<file path="src/rtl/sdram_arb_pkg.sv">
// ============================================================================
//  Module  : sdram_arb_pkg
//  Purpose : Shared types, default widths and width helpers for the SDRAM
//            round-robin arbiter and its ID FIFO.
//  Contents: arb_state_e (ST_IDLE, ST_CMD), DEF_* default parameter values,
//            id_width()/cnt_width() helpers for clog2-derived widths.
//  Revision: 1.0  initial release
// ============================================================================
`default_nettype none

package sdram_arb_pkg;

  typedef enum logic [0:0] {
    ST_IDLE = 1'b0,
    ST_CMD  = 1'b1
  } arb_state_e;

  localparam int DEF_NUM_REQ  = 4;
  localparam int DEF_AW       = 22;
  localparam int DEF_DW       = 16;
  localparam int DEF_MAX_PEND = 4;
  localparam int DEF_LOCK_MAX = 8;

  // Width of an index into n entries (at least one bit).
  function automatic int id_width(input int n);
    return (n <= 2) ? 1 : $clog2(n);
  endfunction

  // Width of a counter that must hold the value n itself.
  function automatic int cnt_width(input int n);
    return $clog2(n + 1);
  endfunction

endpackage

`default_nettype wire

</file>
<file path="src/rtl/sdram_arb_id_fifo.sv">
// ============================================================================
//  Module  : sdram_arb_id_fifo
//  Purpose : Small synchronous FIFO holding the requester ID of every read
//            that has been accepted but whose data has not yet returned.
//  Ports   : clk, reset (async, active-high)
//            push/push_data  - write an ID (ignored when full unless popping)
//            pop/pop_data    - remove the head ID (ignored when empty)
//            full/empty      - occupancy flags
//  Notes   : DEPTH must be a power of two >= 2; push and pop in the same cycle
//            are both performed and leave the occupancy unchanged.
//  Revision: 1.0  initial release
// ============================================================================
`default_nettype none

module sdram_arb_id_fifo
  import sdram_arb_pkg::*;
#(
  parameter int DEPTH = DEF_MAX_PEND,
  parameter int WIDTH = id_width(DEF_NUM_REQ)
) (
  input  logic             clk,
  input  logic             reset,
  input  logic             push,
  input  logic [WIDTH-1:0] push_data,
  input  logic             pop,
  output logic [WIDTH-1:0] pop_data,
  output logic             full,
  output logic             empty
);

  localparam int PW = id_width(DEPTH);
  localparam int CW = cnt_width(DEPTH);
  localparam logic [CW-1:0] DEPTH_C = CW'(DEPTH);

  logic [WIDTH-1:0] mem [DEPTH];
  logic [PW-1:0]    wr_ptr;
  logic [PW-1:0]    rd_ptr;
  logic [CW-1:0]    count;
  logic             do_push;
  logic             do_pop;

  assign full     = (count == DEPTH_C);
  assign empty    = (count == '0);
  // A pop frees the slot the simultaneous push needs, so a full FIFO may push.
  assign do_pop   = pop & ~empty;
  assign do_push  = push & (~full | do_pop);
  assign pop_data = mem[rd_ptr];

  always_ff @(posedge clk or posedge reset) begin
    if (reset) begin
      wr_ptr <= '0;
      rd_ptr <= '0;
      count  <= '0;
    end else begin
      if (do_push) wr_ptr <= wr_ptr + 1'b1;
      if (do_pop)  rd_ptr <= rd_ptr + 1'b1;
      case ({do_push, do_pop})
        2'b10:   count <= count + 1'b1;
        2'b01:   count <= count - 1'b1;
        default: count <= count;
      endcase
    end
  end

  // Storage needs no reset: entries are only read after being written.
  always_ff @(posedge clk) begin
    if (do_push) mem[wr_ptr] <= push_data;
  end

endmodule

`default_nettype wire

</file>
<file path="src/rtl/sdram_rr_arbiter.sv">
// ============================================================================
//  Module  : sdram_rr_arbiter
//  Purpose : Round-robin arbiter sharing one Avalon-MM master into the SDRAM
//            controller among NUM_REQ requesters. One command in flight at a
//            time; up to MAX_PEND pipelined reads outstanding, with returned
//            data steered back to the issuer through an ID FIFO.
//  Ports   : clk, reset (async, active-high)
//            req_read/req_write/req_addr/req_wdata/req_be  - requester side
//            req_lock (only with SDRAM_ARB_LOCK_EN)        - keep the grant
//            req_waitrequest - low only in the cycle a request is accepted
//            rsp_readdata/rsp_valid - registered read return, one-hot owner
//            m_* - master interface towards the SDRAM controller
//            err_orphan - sticky: read data arrived with no read outstanding
//  Config  : define SDRAM_ARB_LOCK_EN to add req_lock; a locked requester
//            keeps the pointer for up to LOCK_MAX consecutive accepts.
//  Revision: 1.0  initial release
// ============================================================================
`default_nettype none

module sdram_rr_arbiter
  import sdram_arb_pkg::*;
#(
  parameter int NUM_REQ  = DEF_NUM_REQ,
  parameter int AW       = DEF_AW,
  parameter int DW       = DEF_DW,
  parameter int MAX_PEND = DEF_MAX_PEND,
  parameter int LOCK_MAX = DEF_LOCK_MAX
) (
  input  logic                        clk,
  input  logic                        reset,
  input  logic [NUM_REQ-1:0]          req_read,
  input  logic [NUM_REQ-1:0]          req_write,
  input  logic [NUM_REQ*AW-1:0]       req_addr,
  input  logic [NUM_REQ*DW-1:0]       req_wdata,
  input  logic [NUM_REQ*(DW/8)-1:0]   req_be,
`ifdef SDRAM_ARB_LOCK_EN
  input  logic [NUM_REQ-1:0]          req_lock,
`endif
  output logic [NUM_REQ-1:0]          req_waitrequest,
  output logic [DW-1:0]               rsp_readdata,
  output logic [NUM_REQ-1:0]          rsp_valid,
  output logic [AW-1:0]               m_address,
  output logic                        m_read,
  output logic                        m_write,
  output logic [DW-1:0]               m_writedata,
  output logic [(DW/8)-1:0]           m_byteenable,
  input  logic                        m_waitrequest,
  input  logic [DW-1:0]               m_readdata,
  input  logic                        m_readdatavalid,
  output logic                        err_orphan
);

  localparam int BEW  = DW / 8;
  localparam int ID_W = id_width(NUM_REQ);
  localparam logic [ID_W:0]   NUM_REQ_W = (ID_W + 1)'(NUM_REQ);
  localparam logic [ID_W-1:0] LAST_ID   = ID_W'(NUM_REQ - 1);

  // Elaboration-time sanity checks on the configuration.
  if (NUM_REQ < 2 || NUM_REQ > 8) begin : g_bad_num_req
    $error("sdram_rr_arbiter: NUM_REQ must be 2..8");
  end
  if (MAX_PEND < 2 || (MAX_PEND & (MAX_PEND - 1)) != 0) begin : g_bad_max_pend
    $error("sdram_rr_arbiter: MAX_PEND must be a power of two >= 2");
  end
  if (LOCK_MAX < 1) begin : g_bad_lock_max
    $error("sdram_rr_arbiter: LOCK_MAX must be >= 1");
  end

  // --------------------------------------------------------------------------
  // Unpack the per-requester payload buses
  // --------------------------------------------------------------------------
  logic [AW-1:0]  addr_arr  [NUM_REQ];
  logic [DW-1:0]  wdata_arr [NUM_REQ];
  logic [BEW-1:0] be_arr    [NUM_REQ];

  for (genvar i = 0; i < NUM_REQ; i++) begin : g_unpack
    assign addr_arr[i]  = req_addr[i*AW +: AW];
    assign wdata_arr[i] = req_wdata[i*DW +: DW];
    assign be_arr[i]    = req_be[i*BEW +: BEW];
  end

  // --------------------------------------------------------------------------
  // State
  // --------------------------------------------------------------------------
  arb_state_e      state;
  logic [ID_W-1:0] grant;
  logic [ID_W-1:0] ptr;
  logic [ID_W-1:0] ptr_inc;

`ifdef SDRAM_ARB_LOCK_EN
  localparam int LCW = cnt_width(LOCK_MAX);
  localparam logic [LCW-1:0] LOCK_LAST = LCW'(LOCK_MAX - 1);
  logic [LCW-1:0] lock_cnt;
`endif

  // ID FIFO interface
  logic            fifo_push;
  logic            fifo_full;
  logic            fifo_empty;
  logic [ID_W-1:0] fifo_head;

  logic accept;

  assign accept  = (state == ST_CMD) && !m_waitrequest;
  assign ptr_inc = (grant == LAST_ID) ? '0 : grant + 1'b1;

  // --------------------------------------------------------------------------
  // Round-robin selection: first eligible requester at or above the pointer,
  // wrapping around. A write always qualifies; a read only while there is room
  // to record its ID. A requester raising both is treated as a write.
  // --------------------------------------------------------------------------
  logic [NUM_REQ-1:0] eligible;
  logic               found;
  logic [ID_W-1:0]    winner;
  logic [ID_W:0]      scan_idx;

  always_comb begin
    eligible = req_write | (req_read & {NUM_REQ{~fifo_full}});
    found    = 1'b0;
    winner   = '0;
    scan_idx = '0;
    for (int k = 0; k < NUM_REQ; k++) begin
      scan_idx = {1'b0, ptr} + (ID_W + 1)'(k);
      if (scan_idx >= NUM_REQ_W) scan_idx = scan_idx - NUM_REQ_W;
      if (!found && eligible[scan_idx[ID_W-1:0]]) begin
        found  = 1'b1;
        winner = scan_idx[ID_W-1:0];
      end
    end
  end

  // The accept is combinational on m_waitrequest so the requester sees it in
  // the same cycle the slave takes the command.
  always_comb begin
    req_waitrequest = '1;
    if (accept) req_waitrequest[grant] = 1'b0;
  end

  // --------------------------------------------------------------------------
  // Command FSM and read-return steering
  // --------------------------------------------------------------------------
  always_ff @(posedge clk or posedge reset) begin
    if (reset) begin
      state        <= ST_IDLE;
      grant        <= '0;
      ptr          <= '0;
      m_address    <= '0;
      m_read       <= 1'b0;
      m_write      <= 1'b0;
      m_writedata  <= '0;
      m_byteenable <= '0;
      rsp_valid    <= '0;
      rsp_readdata <= '0;
      err_orphan   <= 1'b0;
`ifdef SDRAM_ARB_LOCK_EN
      lock_cnt     <= '0;
`endif
    end else begin
      rsp_valid <= '0;
      if (m_readdatavalid) begin
        if (!fifo_empty) begin
          rsp_valid    <= NUM_REQ'(1) << fifo_head;
          rsp_readdata <= m_readdata;
        end else begin
          err_orphan <= 1'b1;
        end
      end

      case (state)
        ST_IDLE: begin
          if (found) begin
            grant        <= winner;
            m_address    <= addr_arr[winner];
            m_writedata  <= wdata_arr[winner];
            m_byteenable <= be_arr[winner];
            m_write      <= req_write[winner];
            m_read       <= ~req_write[winner];
            state        <= ST_CMD;
          end
        end
        ST_CMD: begin
          // m_* hold their values while the slave stalls.
          if (!m_waitrequest) begin
            m_read  <= 1'b0;
            m_write <= 1'b0;
            state   <= ST_IDLE;
`ifdef SDRAM_ARB_LOCK_EN
            // A locked accept keeps the pointer on the grantee, but only
            // LOCK_MAX times in a row before it is forced onward.
            if (req_lock[grant] && (lock_cnt != LOCK_LAST)) begin
              ptr      <= grant;
              lock_cnt <= lock_cnt + 1'b1;
            end else begin
              ptr      <= ptr_inc;
              lock_cnt <= '0;
            end
`else
            ptr <= ptr_inc;
`endif
          end
        end
        default: state <= ST_IDLE;
      endcase
    end
  end

  assign fifo_push = accept & m_read;

  sdram_arb_id_fifo #(
    .DEPTH (MAX_PEND),
    .WIDTH (ID_W)
  ) u_id_fifo (
    .clk       (clk),
    .reset     (reset),
    .push      (fifo_push),
    .push_data (grant),
    .pop       (m_readdatavalid),
    .pop_data  (fifo_head),
    .full      (fifo_full),
    .empty     (fifo_empty)
  );

endmodule

`default_nettype wire

</file>
<file path="config.mk">
export PLATFORM = asap7
export DESIGN_NAME = sdram_rr_arbiter
export DESIGN_NICKNAME = d
export VERILOG_FILES = /design/src/rtl/sdram_arb_pkg.sv /design/src/rtl/sdram_arb_id_fifo.sv /design/src/rtl/sdram_rr_arbiter.sv
export SDC_FILE = /design/constraint.sdc
export NUM_CORES = 1
export LEC_CHECK = 0
export BUFFER_PORTS_ARGS = -buffer_cell BUFx2_ASAP7_75t_R
export CORE_ASPECT_RATIO = 1.4
export CORE_MARGIN = 1
export CORE_UTILIZATION = 52
export CORNER = BC
export DETAILED_ROUTE_END_ITERATION = 16
export MAX_ROUTING_LAYER = M5
export PLACE_DENSITY = 0.92
export SETUP_SLACK_MARGIN = 5.0
export SYNTH_ARGS = -nofsm -noshare
export SYNTH_HDL_FRONTEND = slang
export SYNTH_SLANG_ARGS = --single-unit
export TNS_END_PERCENT = 20
</file>
<file path="constraint.sdc">
# times in ps, capacitances in fF
create_clock -name clk -period 330 [get_ports clk]
set_clock_uncertainty 15 [all_clocks]
set_input_delay 16.5 -clock clk [delete_from_list [all_inputs] [get_ports clk]]
set_output_delay 16.5 -clock clk [all_outputs]
set_load 10 [all_outputs]
</file>
Yosys cells after proc, flatten, opt, wreduce, memory -nomap -nowiden
Memory sizes are Yosys's and may differ from the RTL's.
Cells that the tools add are included.
{"block": "word_totals", "ram_bits": 8, "register_bits": 75, "output_inout_bits": 67, "inputBits": 188, "wordCells": 123, "n_memories": 1}
{"block": "classes", "n_lt_le_gt_ge": 12, "reduce_logical": 16, "n_mux": 48, "shift": 1, "bitwise": 13, "addsub": 12, "n_eq_ne": 6}
{"memory": "u_id_fifo.mem", "words": 4, "width": 2, "rd": 1, "rd_clocked_by_memory_dff": 0, "write_ports": 1, "line": "sdram_arb_id_fifo.sv:35", "text": "logic [WIDTH-1:0] mem [DEPTH];"}
{"operator": "binary-select mux 22 bit (select 2 bit)", "count": 1}
{"operator": "2-to-1 mux 22 bit", "count": 2}
{"operator": "binary-select mux 16 bit (select 2 bit)", "count": 1}
{"operator": "2-to-1 mux 16 bit", "count": 2}
{"operator": "2-to-1 mux 2 bit", "count": 11}
{"operator": "less-than comparator 2 x 3 -> 1 bit (second input constant)", "count": 6}
{"operator": "2-to-1 mux 1 bit", "count": 17}
{"operator": ">= comparator 3 bit (second input constant)", "count": 4}
{"operator": "2-to-1 mux 4 bit", "count": 3}
{"operator": "binary-select mux 1 bit (select 2 bit)", "count": 5}
{"operator": "AND reduction 2 bit", "count": 5}
{"operator": "subtractor 2 x 1 -> 2 bit (second input constant)", "count": 4}
{"operator": "adder 2 x 1 -> 2 bit (second input constant)", "count": 3}
{"operator": "adder 2 x 2 -> 3 bit (second input constant)", "count": 2}
{"operator": "case mux 1 bit (2 select lines)", "count": 3}
{"operator": "case mux 3 bit (2 select lines)", "count": 1}
{"operator": "logical AND 1 bit", "count": 5}
{"operator": "NOT 1 bit", "count": 5}
{"operator": "bitwise AND 4 bit", "count": 1}
{"operator": "binary-select mux 2 bit (select 2 bit)", "count": 1}
{"operator": "== test 2 bit (second input constant)", "count": 2}
{"operator": "zero test 1 bit", "count": 4}
{"operator": "!= test 2 bit (second input constant)", "count": 2}
{"operator": "NOT 4 bit", "count": 1}
{"operator": "other kinds (15)", "count": 17}

Logic depth before layout (Yosys ltp)
{"block": "depth", "word_depth": 21, "ltp_mapped": 9, "ltp_nobuf": 6}

Hierarchy
From an unflattened synthesis, not the netlist that was laid out.
{"block": "unflattened", "cells_unflattened": 598, "hier_area_um2": 79.140}
{"mod": "sdram_rr_arbiter", "instances": 1, "area_each_um2": 66.893, "seq_area_each_um2": 25.777, "cells_each": 503}
{"mod": "sdram_arb_id_fifo", "instances": 1, "area_each_um2": 12.247, "seq_area_each_um2": 4.986, "cells_each": 95}

Least setup slack after synthesis
Ideal clock, no wire load.
{"block": "synth_path", "kind": "register -> register", "start": "register u_id_fifo.count[1]", "end": "register m_read", "required_ps": 300.2, "setup_ps": 14.8, "setup_slack_ps": 81.9, "path_buffers": 1, "synth_period_minus_slack_ps": 248.1, "arrival_time_ps": 218.2, "path_stages_with_launch": 8, "path_cell_list": "DFFASRHQNx1 > NAND2x2 > OA211x2 > OR3x1 > AOI22x1 > BUFx3 > AND4x1 > AO221x2"}
{"block": "synth_between", "elab_chain_cells": 21, "word_cells_on_any_way": 33, "cone_classes": "eq/ne (2); mux (20); bitwise (4); reduce/logical (7)"}
{"element": "start, declared", "line": "sdram_arb_id_fifo.sv:38", "text": "logic [CW-1:0] count;"}
{"element": "start signal, assigned", "line": "sdram_arb_id_fifo.sv:58", "text": "2'b10: count <= count + 1'b1;"}
{"element": "start signal, assigned", "line": "sdram_arb_id_fifo.sv:59", "text": "2'b01: count <= count - 1'b1;"}
{"element": "start signal, assigned", "line": "sdram_arb_id_fifo.sv:60", "text": "default: count <= count;"}
{"element": "== test 3 bit *", "line": "sdram_arb_id_fifo.sv:42", "text": "assign full = (count == DEPTH_C);"}
{"element": "NOT 1 bit *", "line": "sdram_rr_arbiter.sv:118", "text": "eligible = req_write | (req_read & {NUM_REQ{~fifo_full}});"}
{"element": "bitwise AND 4 bit *", "line": "sdram_rr_arbiter.sv:118"}
{"element": "bitwise OR 4 bit *", "line": "sdram_rr_arbiter.sv:118"}
{"element": "binary-select mux 1 bit (select 2 bit)", "line": "sdram_rr_arbiter.sv:125", "text": "if (!found && eligible[scan_idx[ID_W-1:0]]) begin"}
{"element": "2-to-1 mux 1 bit (not written as such)", "line": "sdram_rr_arbiter.sv:125"}
{"element": "2-to-1 mux 1 bit", "line": "sdram_rr_arbiter.sv:125"}
{"element": "zero test 1 bit", "line": "sdram_rr_arbiter.sv:125"}
{"element": "[5 not listed]"}
{"element": "zero test 1 bit", "line": "sdram_rr_arbiter.sv:125"}
{"element": "logical AND 1 bit", "line": "sdram_rr_arbiter.sv:125"}
{"element": "2-to-1 mux 2 bit", "line": "sdram_rr_arbiter.sv:125"}
{"element": "binary-select mux 1 bit (select 2 bit)", "line": "sdram_rr_arbiter.sv:177", "text": "m_read <= ~req_write[winner];"}
{"element": "2-to-1 mux 1 bit (not written as such)", "line": "sdram_rr_arbiter.sv:177"}
{"element": "NOT 1 bit", "line": "sdram_rr_arbiter.sv:177"}
{"element": "2-to-1 mux 1 bit", "line": "sdram_rr_arbiter.sv:171", "text": "if (found) begin"}
{"element": "case mux 1 bit (2 select lines)", "line": "sdram_rr_arbiter.sv:169", "text": "case (state)"}
{"element": "end signal, assigned", "line": "sdram_rr_arbiter.sv:177"}
{"element": "end, declared", "line": "sdram_rr_arbiter.sv:43", "text": "output logic m_read,"}
Mark *: on every way between the ends. The rest lies on a longest branch, timed or not. The select of a mux whose other input is x is not followed.
A chain may end at the register's enable or synchronous reset.

Worst setup path in the final report
{"block": "layout_path", "start": "register u_id_fifo.count[1]", "end": "register m_address[11]"}
{"block": "layout_between", "elab_chain_cells": 20, "word_cells_on_any_way": 31, "cone_classes": "eq/ne (1); mux (19); bitwise (4); reduce/logical (7)"}
{"element": "== test 3 bit *", "line": "sdram_arb_id_fifo.sv:42"}
{"element": "NOT 1 bit *", "line": "sdram_rr_arbiter.sv:118"}
{"element": "bitwise AND 4 bit *", "line": "sdram_rr_arbiter.sv:118"}
{"element": "bitwise OR 4 bit *", "line": "sdram_rr_arbiter.sv:118"}
{"element": "binary-select mux 1 bit (select 2 bit)", "line": "sdram_rr_arbiter.sv:125"}
{"element": "2-to-1 mux 1 bit (not written as such)", "line": "sdram_rr_arbiter.sv:125"}
{"element": "2-to-1 mux 1 bit", "line": "sdram_rr_arbiter.sv:125"}
{"element": "zero test 1 bit", "line": "sdram_rr_arbiter.sv:125"}
{"element": "[3 not listed]"}
{"element": "logical AND 1 bit", "line": "sdram_rr_arbiter.sv:125"}
{"element": "2-to-1 mux 1 bit", "line": "sdram_rr_arbiter.sv:125"}
{"element": "zero test 1 bit", "line": "sdram_rr_arbiter.sv:125"}
{"element": "logical AND 1 bit", "line": "sdram_rr_arbiter.sv:125"}
{"element": "2-to-1 mux 2 bit", "line": "sdram_rr_arbiter.sv:125"}
{"element": "NOT 2 -> 3 bit (not written as such)", "line": "sdram_rr_arbiter.sv:173", "text": "m_address <= addr_arr[winner];"}
{"element": "binary-select mux 22 bit (select 2 bit)", "line": "sdram_rr_arbiter.sv:173"}
{"element": "2-to-1 mux 22 bit (not written as such) (2 in a row)", "line": "sdram_rr_arbiter.sv:173"}
{"element": "end signal, assigned", "line": "sdram_rr_arbiter.sv:173"}
{"element": "end, declared", "line": "sdram_rr_arbiter.sv:42", "text": "output logic [AW-1:0] m_address,"}
Marked as above.

==> flow_metrics.py <==
metrics = {
    "final_layout": {
        "antennaDiodeCount": 0,
        "drive_gt1_share_pct": 53.6,
        "fin_util_pct": 75.3,
        "instances_no_fill": 1254,
        "num-nets-final": 1325,
        "syn_to_final_growth_pct": 43.0,
        "nFillCells": 703,
        "final_common_cell": "BUFx2",
        "layout_common_cells": "BUFx2 (435), AO21x1 (89), INVx1 (84)",
    },
    "grt": {
        "grt_use_total_pct": 19.6,
        "grt_max_degree": 44,
        "grt_pass1_wl_um": 4310,
        "grt-ovfl-total": 0,
        "grt_pass1_vias": 8691,
    },
    "worst_setup_path": {
        "rr_worst_depth": 7,
        "crit_start": "u_id_fifo.count[1]",
        "rrSetupSlack_ps": 18,
        "critPathArrivalTime_ps": 343,
        "r2r_start": "u_id_fifo.count[1]",
        "end_kind": "flip-flop",
        "worst_r2r_endpoint": "m_address[11]",
        "worstSetupPathType": "reg2reg",
        "worst-endpoint-required_ps": 360,
        "critPathLaunchType": "flip-flop",
        "crit_end": "m_address[11]",
        "crit_fanout": 18,
    },
    "sta": {
        "finalSetupViolCount": 0,
        "fmax_mhz": 3200,
        "fin_tns_setup_ps": 0,
        "slew_violations": 0,
        "period_share_pct": 94.6,
        "maxSlewHeadroom_pct": 56.4,
        "rsz0062_at_grt": "false",
        "min_period_ps": 312,
        "worstMarginPinSlew_ps": 140,
        "holdWs_ps": 1.56,
        "hold_viol": 0,
    },
    "job": {
        "drv_cap": 0,
    },
    "placement": {
        "portBuffers": 254,
        "placed_cells": 1058,
        "gp_routability_congestion": 0.665,
        "dp_hpwl_um": 1850,
    },
    "die": {
        "fp.dieH_um": 17.2,
        "dieArea_um2": 222,
        "die_x_um": 12.9,
        "placementRows": 56,
        "core-area_um2": 164,
        "start_util_pct": 52.6,
        "io-pin-count": 255,
    },
    "clock_tree": {
        "cts_max_path_buffers": 2,
        "cts_root_buffer": "BUFx4",
        "clk_latency_ps": 48,
        "clock_sinks": 83,
        "cts_resized": 0,
        "clk_pin_slew_ps": 22,
        "htreeDepth": 3,
        "cts_buffers": 9,
        "cts_tree": "done",
    },
    "routing": {
        "route.detailed.drc": 0,
        "first_pass_iters": 4,
        "first_iter_violations": 250,
        "viasPerCell": 7.29,
        "num_vias": 9136,
        "wirelength_um": 2840,
        "postRouteAntennaNets": 0,
        "wire_per_inst_um": 2.26,
    },
    "synth": {
        "ys_ff_latch": 83,
        "synth_cell_type_count": 32,
        "synth-seq-area-share_pct": 35.6,
        "synth_warnings": 1,
        "synthCells": 661,
        "syn-cell-area_um2": 86.4,
        "syn_area_per_cell_um2": 0.131,
    },
    "power": {
        "p_total_uw": 3320,
        "cellLeakagePower_uw": 0.0652,
        "ir_worst_vdd_mv": 11.1,
        "power_density_nw_per_um2": 26900,
    },
    "outcome": {
        "status": "complete, no violations",
    },
    "hold_path": {
        "min_path_type": "in2reg",
    },
}
-- critical path, stage by stage, from the launching register on --
cell and delay, ps:
DFFASRHQNx1 61, NAND2x2 21, OA22x2 25, OR4x1 51, NAND2x2 42, NOR2x1 43, AO221x1 29, BUFx2 15
-- layout make-up --
| cell class | instances | area, um^2 | area share [%] |
|---|---|---|---|
| well taps | 112 | 3.27 | 2.64 |
| clock inverters | 4 | 0.394 | 0.319 |
| tie cells | 75 | 3.28 | 2.66 |
| inverters | 85 | 3.73 | 3.02 |
| repair buffers | 458 | 34.0 | 27.5 |
| flip-flops and latches | 83 | 30.8 | 24.9 |
| multi-input cells | 425 | 46.7 | 37.8 |
| clock buffers | 12 | 1.34 | 1.09 |
-- synth_stat cells --
| master | instances | area share [%] |
|---|---|---|
| AND2x2 | 14 | 1.4 |
| AND2x4 | 2 | 0.34 |
| AND3x1 | 7 | 0.71 |
| AND4x1 | 83 | 9.8 |
| AO21x1 | 89 | 9.0 |
| AO221x1 | 11 | 1.9 |
| AO221x2 | 1 | 0.19 |
| AO32x1 | 1 | 0.14 |
| AOI211x1 | 2 | 0.41 |
| AOI21x1 | 3 | 0.41 |
| AOI22x1 | 1 | 0.17 |
| BUFx2 | 49 | 4.1 |
| BUFx3 | 17 | 1.7 |
| BUFx4f | 1 | 0.14 |
| DFFASRHQNx1 | 75 | 33 |
| DFFHQNx1 | 8 | 2.7 |
| INVx1 | 85 | 4.3 |
| NAND2x1 | 17 | 1.7 |
| NAND2x2 | 2 | 0.34 |
| NOR2x1 | 8 | 0.81 |
| OA211x2 | 35 | 4.7 |
| OA21x2 | 34 | 4.0 |
| OA22x2 | 3 | 0.51 |
| OA31x2 | 31 | 7.9 |
| OAI21x1 | 2 | 0.27 |
| OAI22x1 | 3 | 0.51 |
| OR2x2 | 7 | 0.71 |
| OR3x1 | 30 | 3.0 |
| OR4x1 | 32 | 3.8 |
| TIEHIx1 | 1 | 0.051 |
| XNOR2x2 | 6 | 1.1 |
| XOR2x2 | 1 | 0.19 |
-- repair_timing --
action / in CTS / in global routing
setup buffers: 0 / 0
hold buffers: 180 / 0
hold endpoints to repair: 101 / 0
-- through the flow --
stage | setup WS, ps | instance area, um^2
finish | 17.8 | 124
global route | 12.1 | 124
CTS | 30.0 | 124
detailed placement | 33.9 | 109
global placement | 37.5 | 109
floorplan | 81.9 | 89.6
-- how the worst min path moves through the flow --
stage,startpoint,cells past startpoint,end
finish,req_addr[41],5,m_address[19]
global route,req_addr[41],5,m_address[19]
CTS,req_addr[31],5,m_address[9]
detailed placement,m_readdatavalid,2,err_orphan
global placement,m_readdatavalid,2,err_orphan
floorplan,m_readdatavalid,1,err_orphan
-- cells by family after synthesis --
kind of cell	share of synthesized area (%)
compound gates	30.1
xor+xnor	1.30
buf+inv	10.3
flops	35.6
other cells	0.0507
simple gates	22.7
-- where the power goes --
| group | total [uW] | internal (uW) | switching (uW) |
|---|---|---|---|
| Combinational | 2320 | 996 | 1320 |
| Sequential | 756 | 648 | 108 |
| Clock | 249 | 106 | 143 |
| Total | 3320 | 1750 | 1570 |
-- layer usage --
metal / global-route usage (%) / routed length, um / vias up
M7: - / 0 / -
M2: 28.7 / 762 / 4670
M3: 33.3 / 1490 / 945
M1: - / - / 3294
M5: 7.22 / 231 / 0
M4: 3.86 / 355 / 227
M6: - / 0 / 0
-- state kept, by name, summed over array words and instances (netlist names) --
register	cells
m_byteenable	2
m_writedata	16
state	1
err_orphan	1
u_id_fifo.mem	8
u_id_fifo.wr_ptr	2
u_id_fifo.rd_ptr	2
grant	2
rsp_valid	4
m_read	1
ptr	2
m_address	22
u_id_fifo.count	3
m_write	1
rsp_readdata	16
Power figures use the tool's default switching activity.
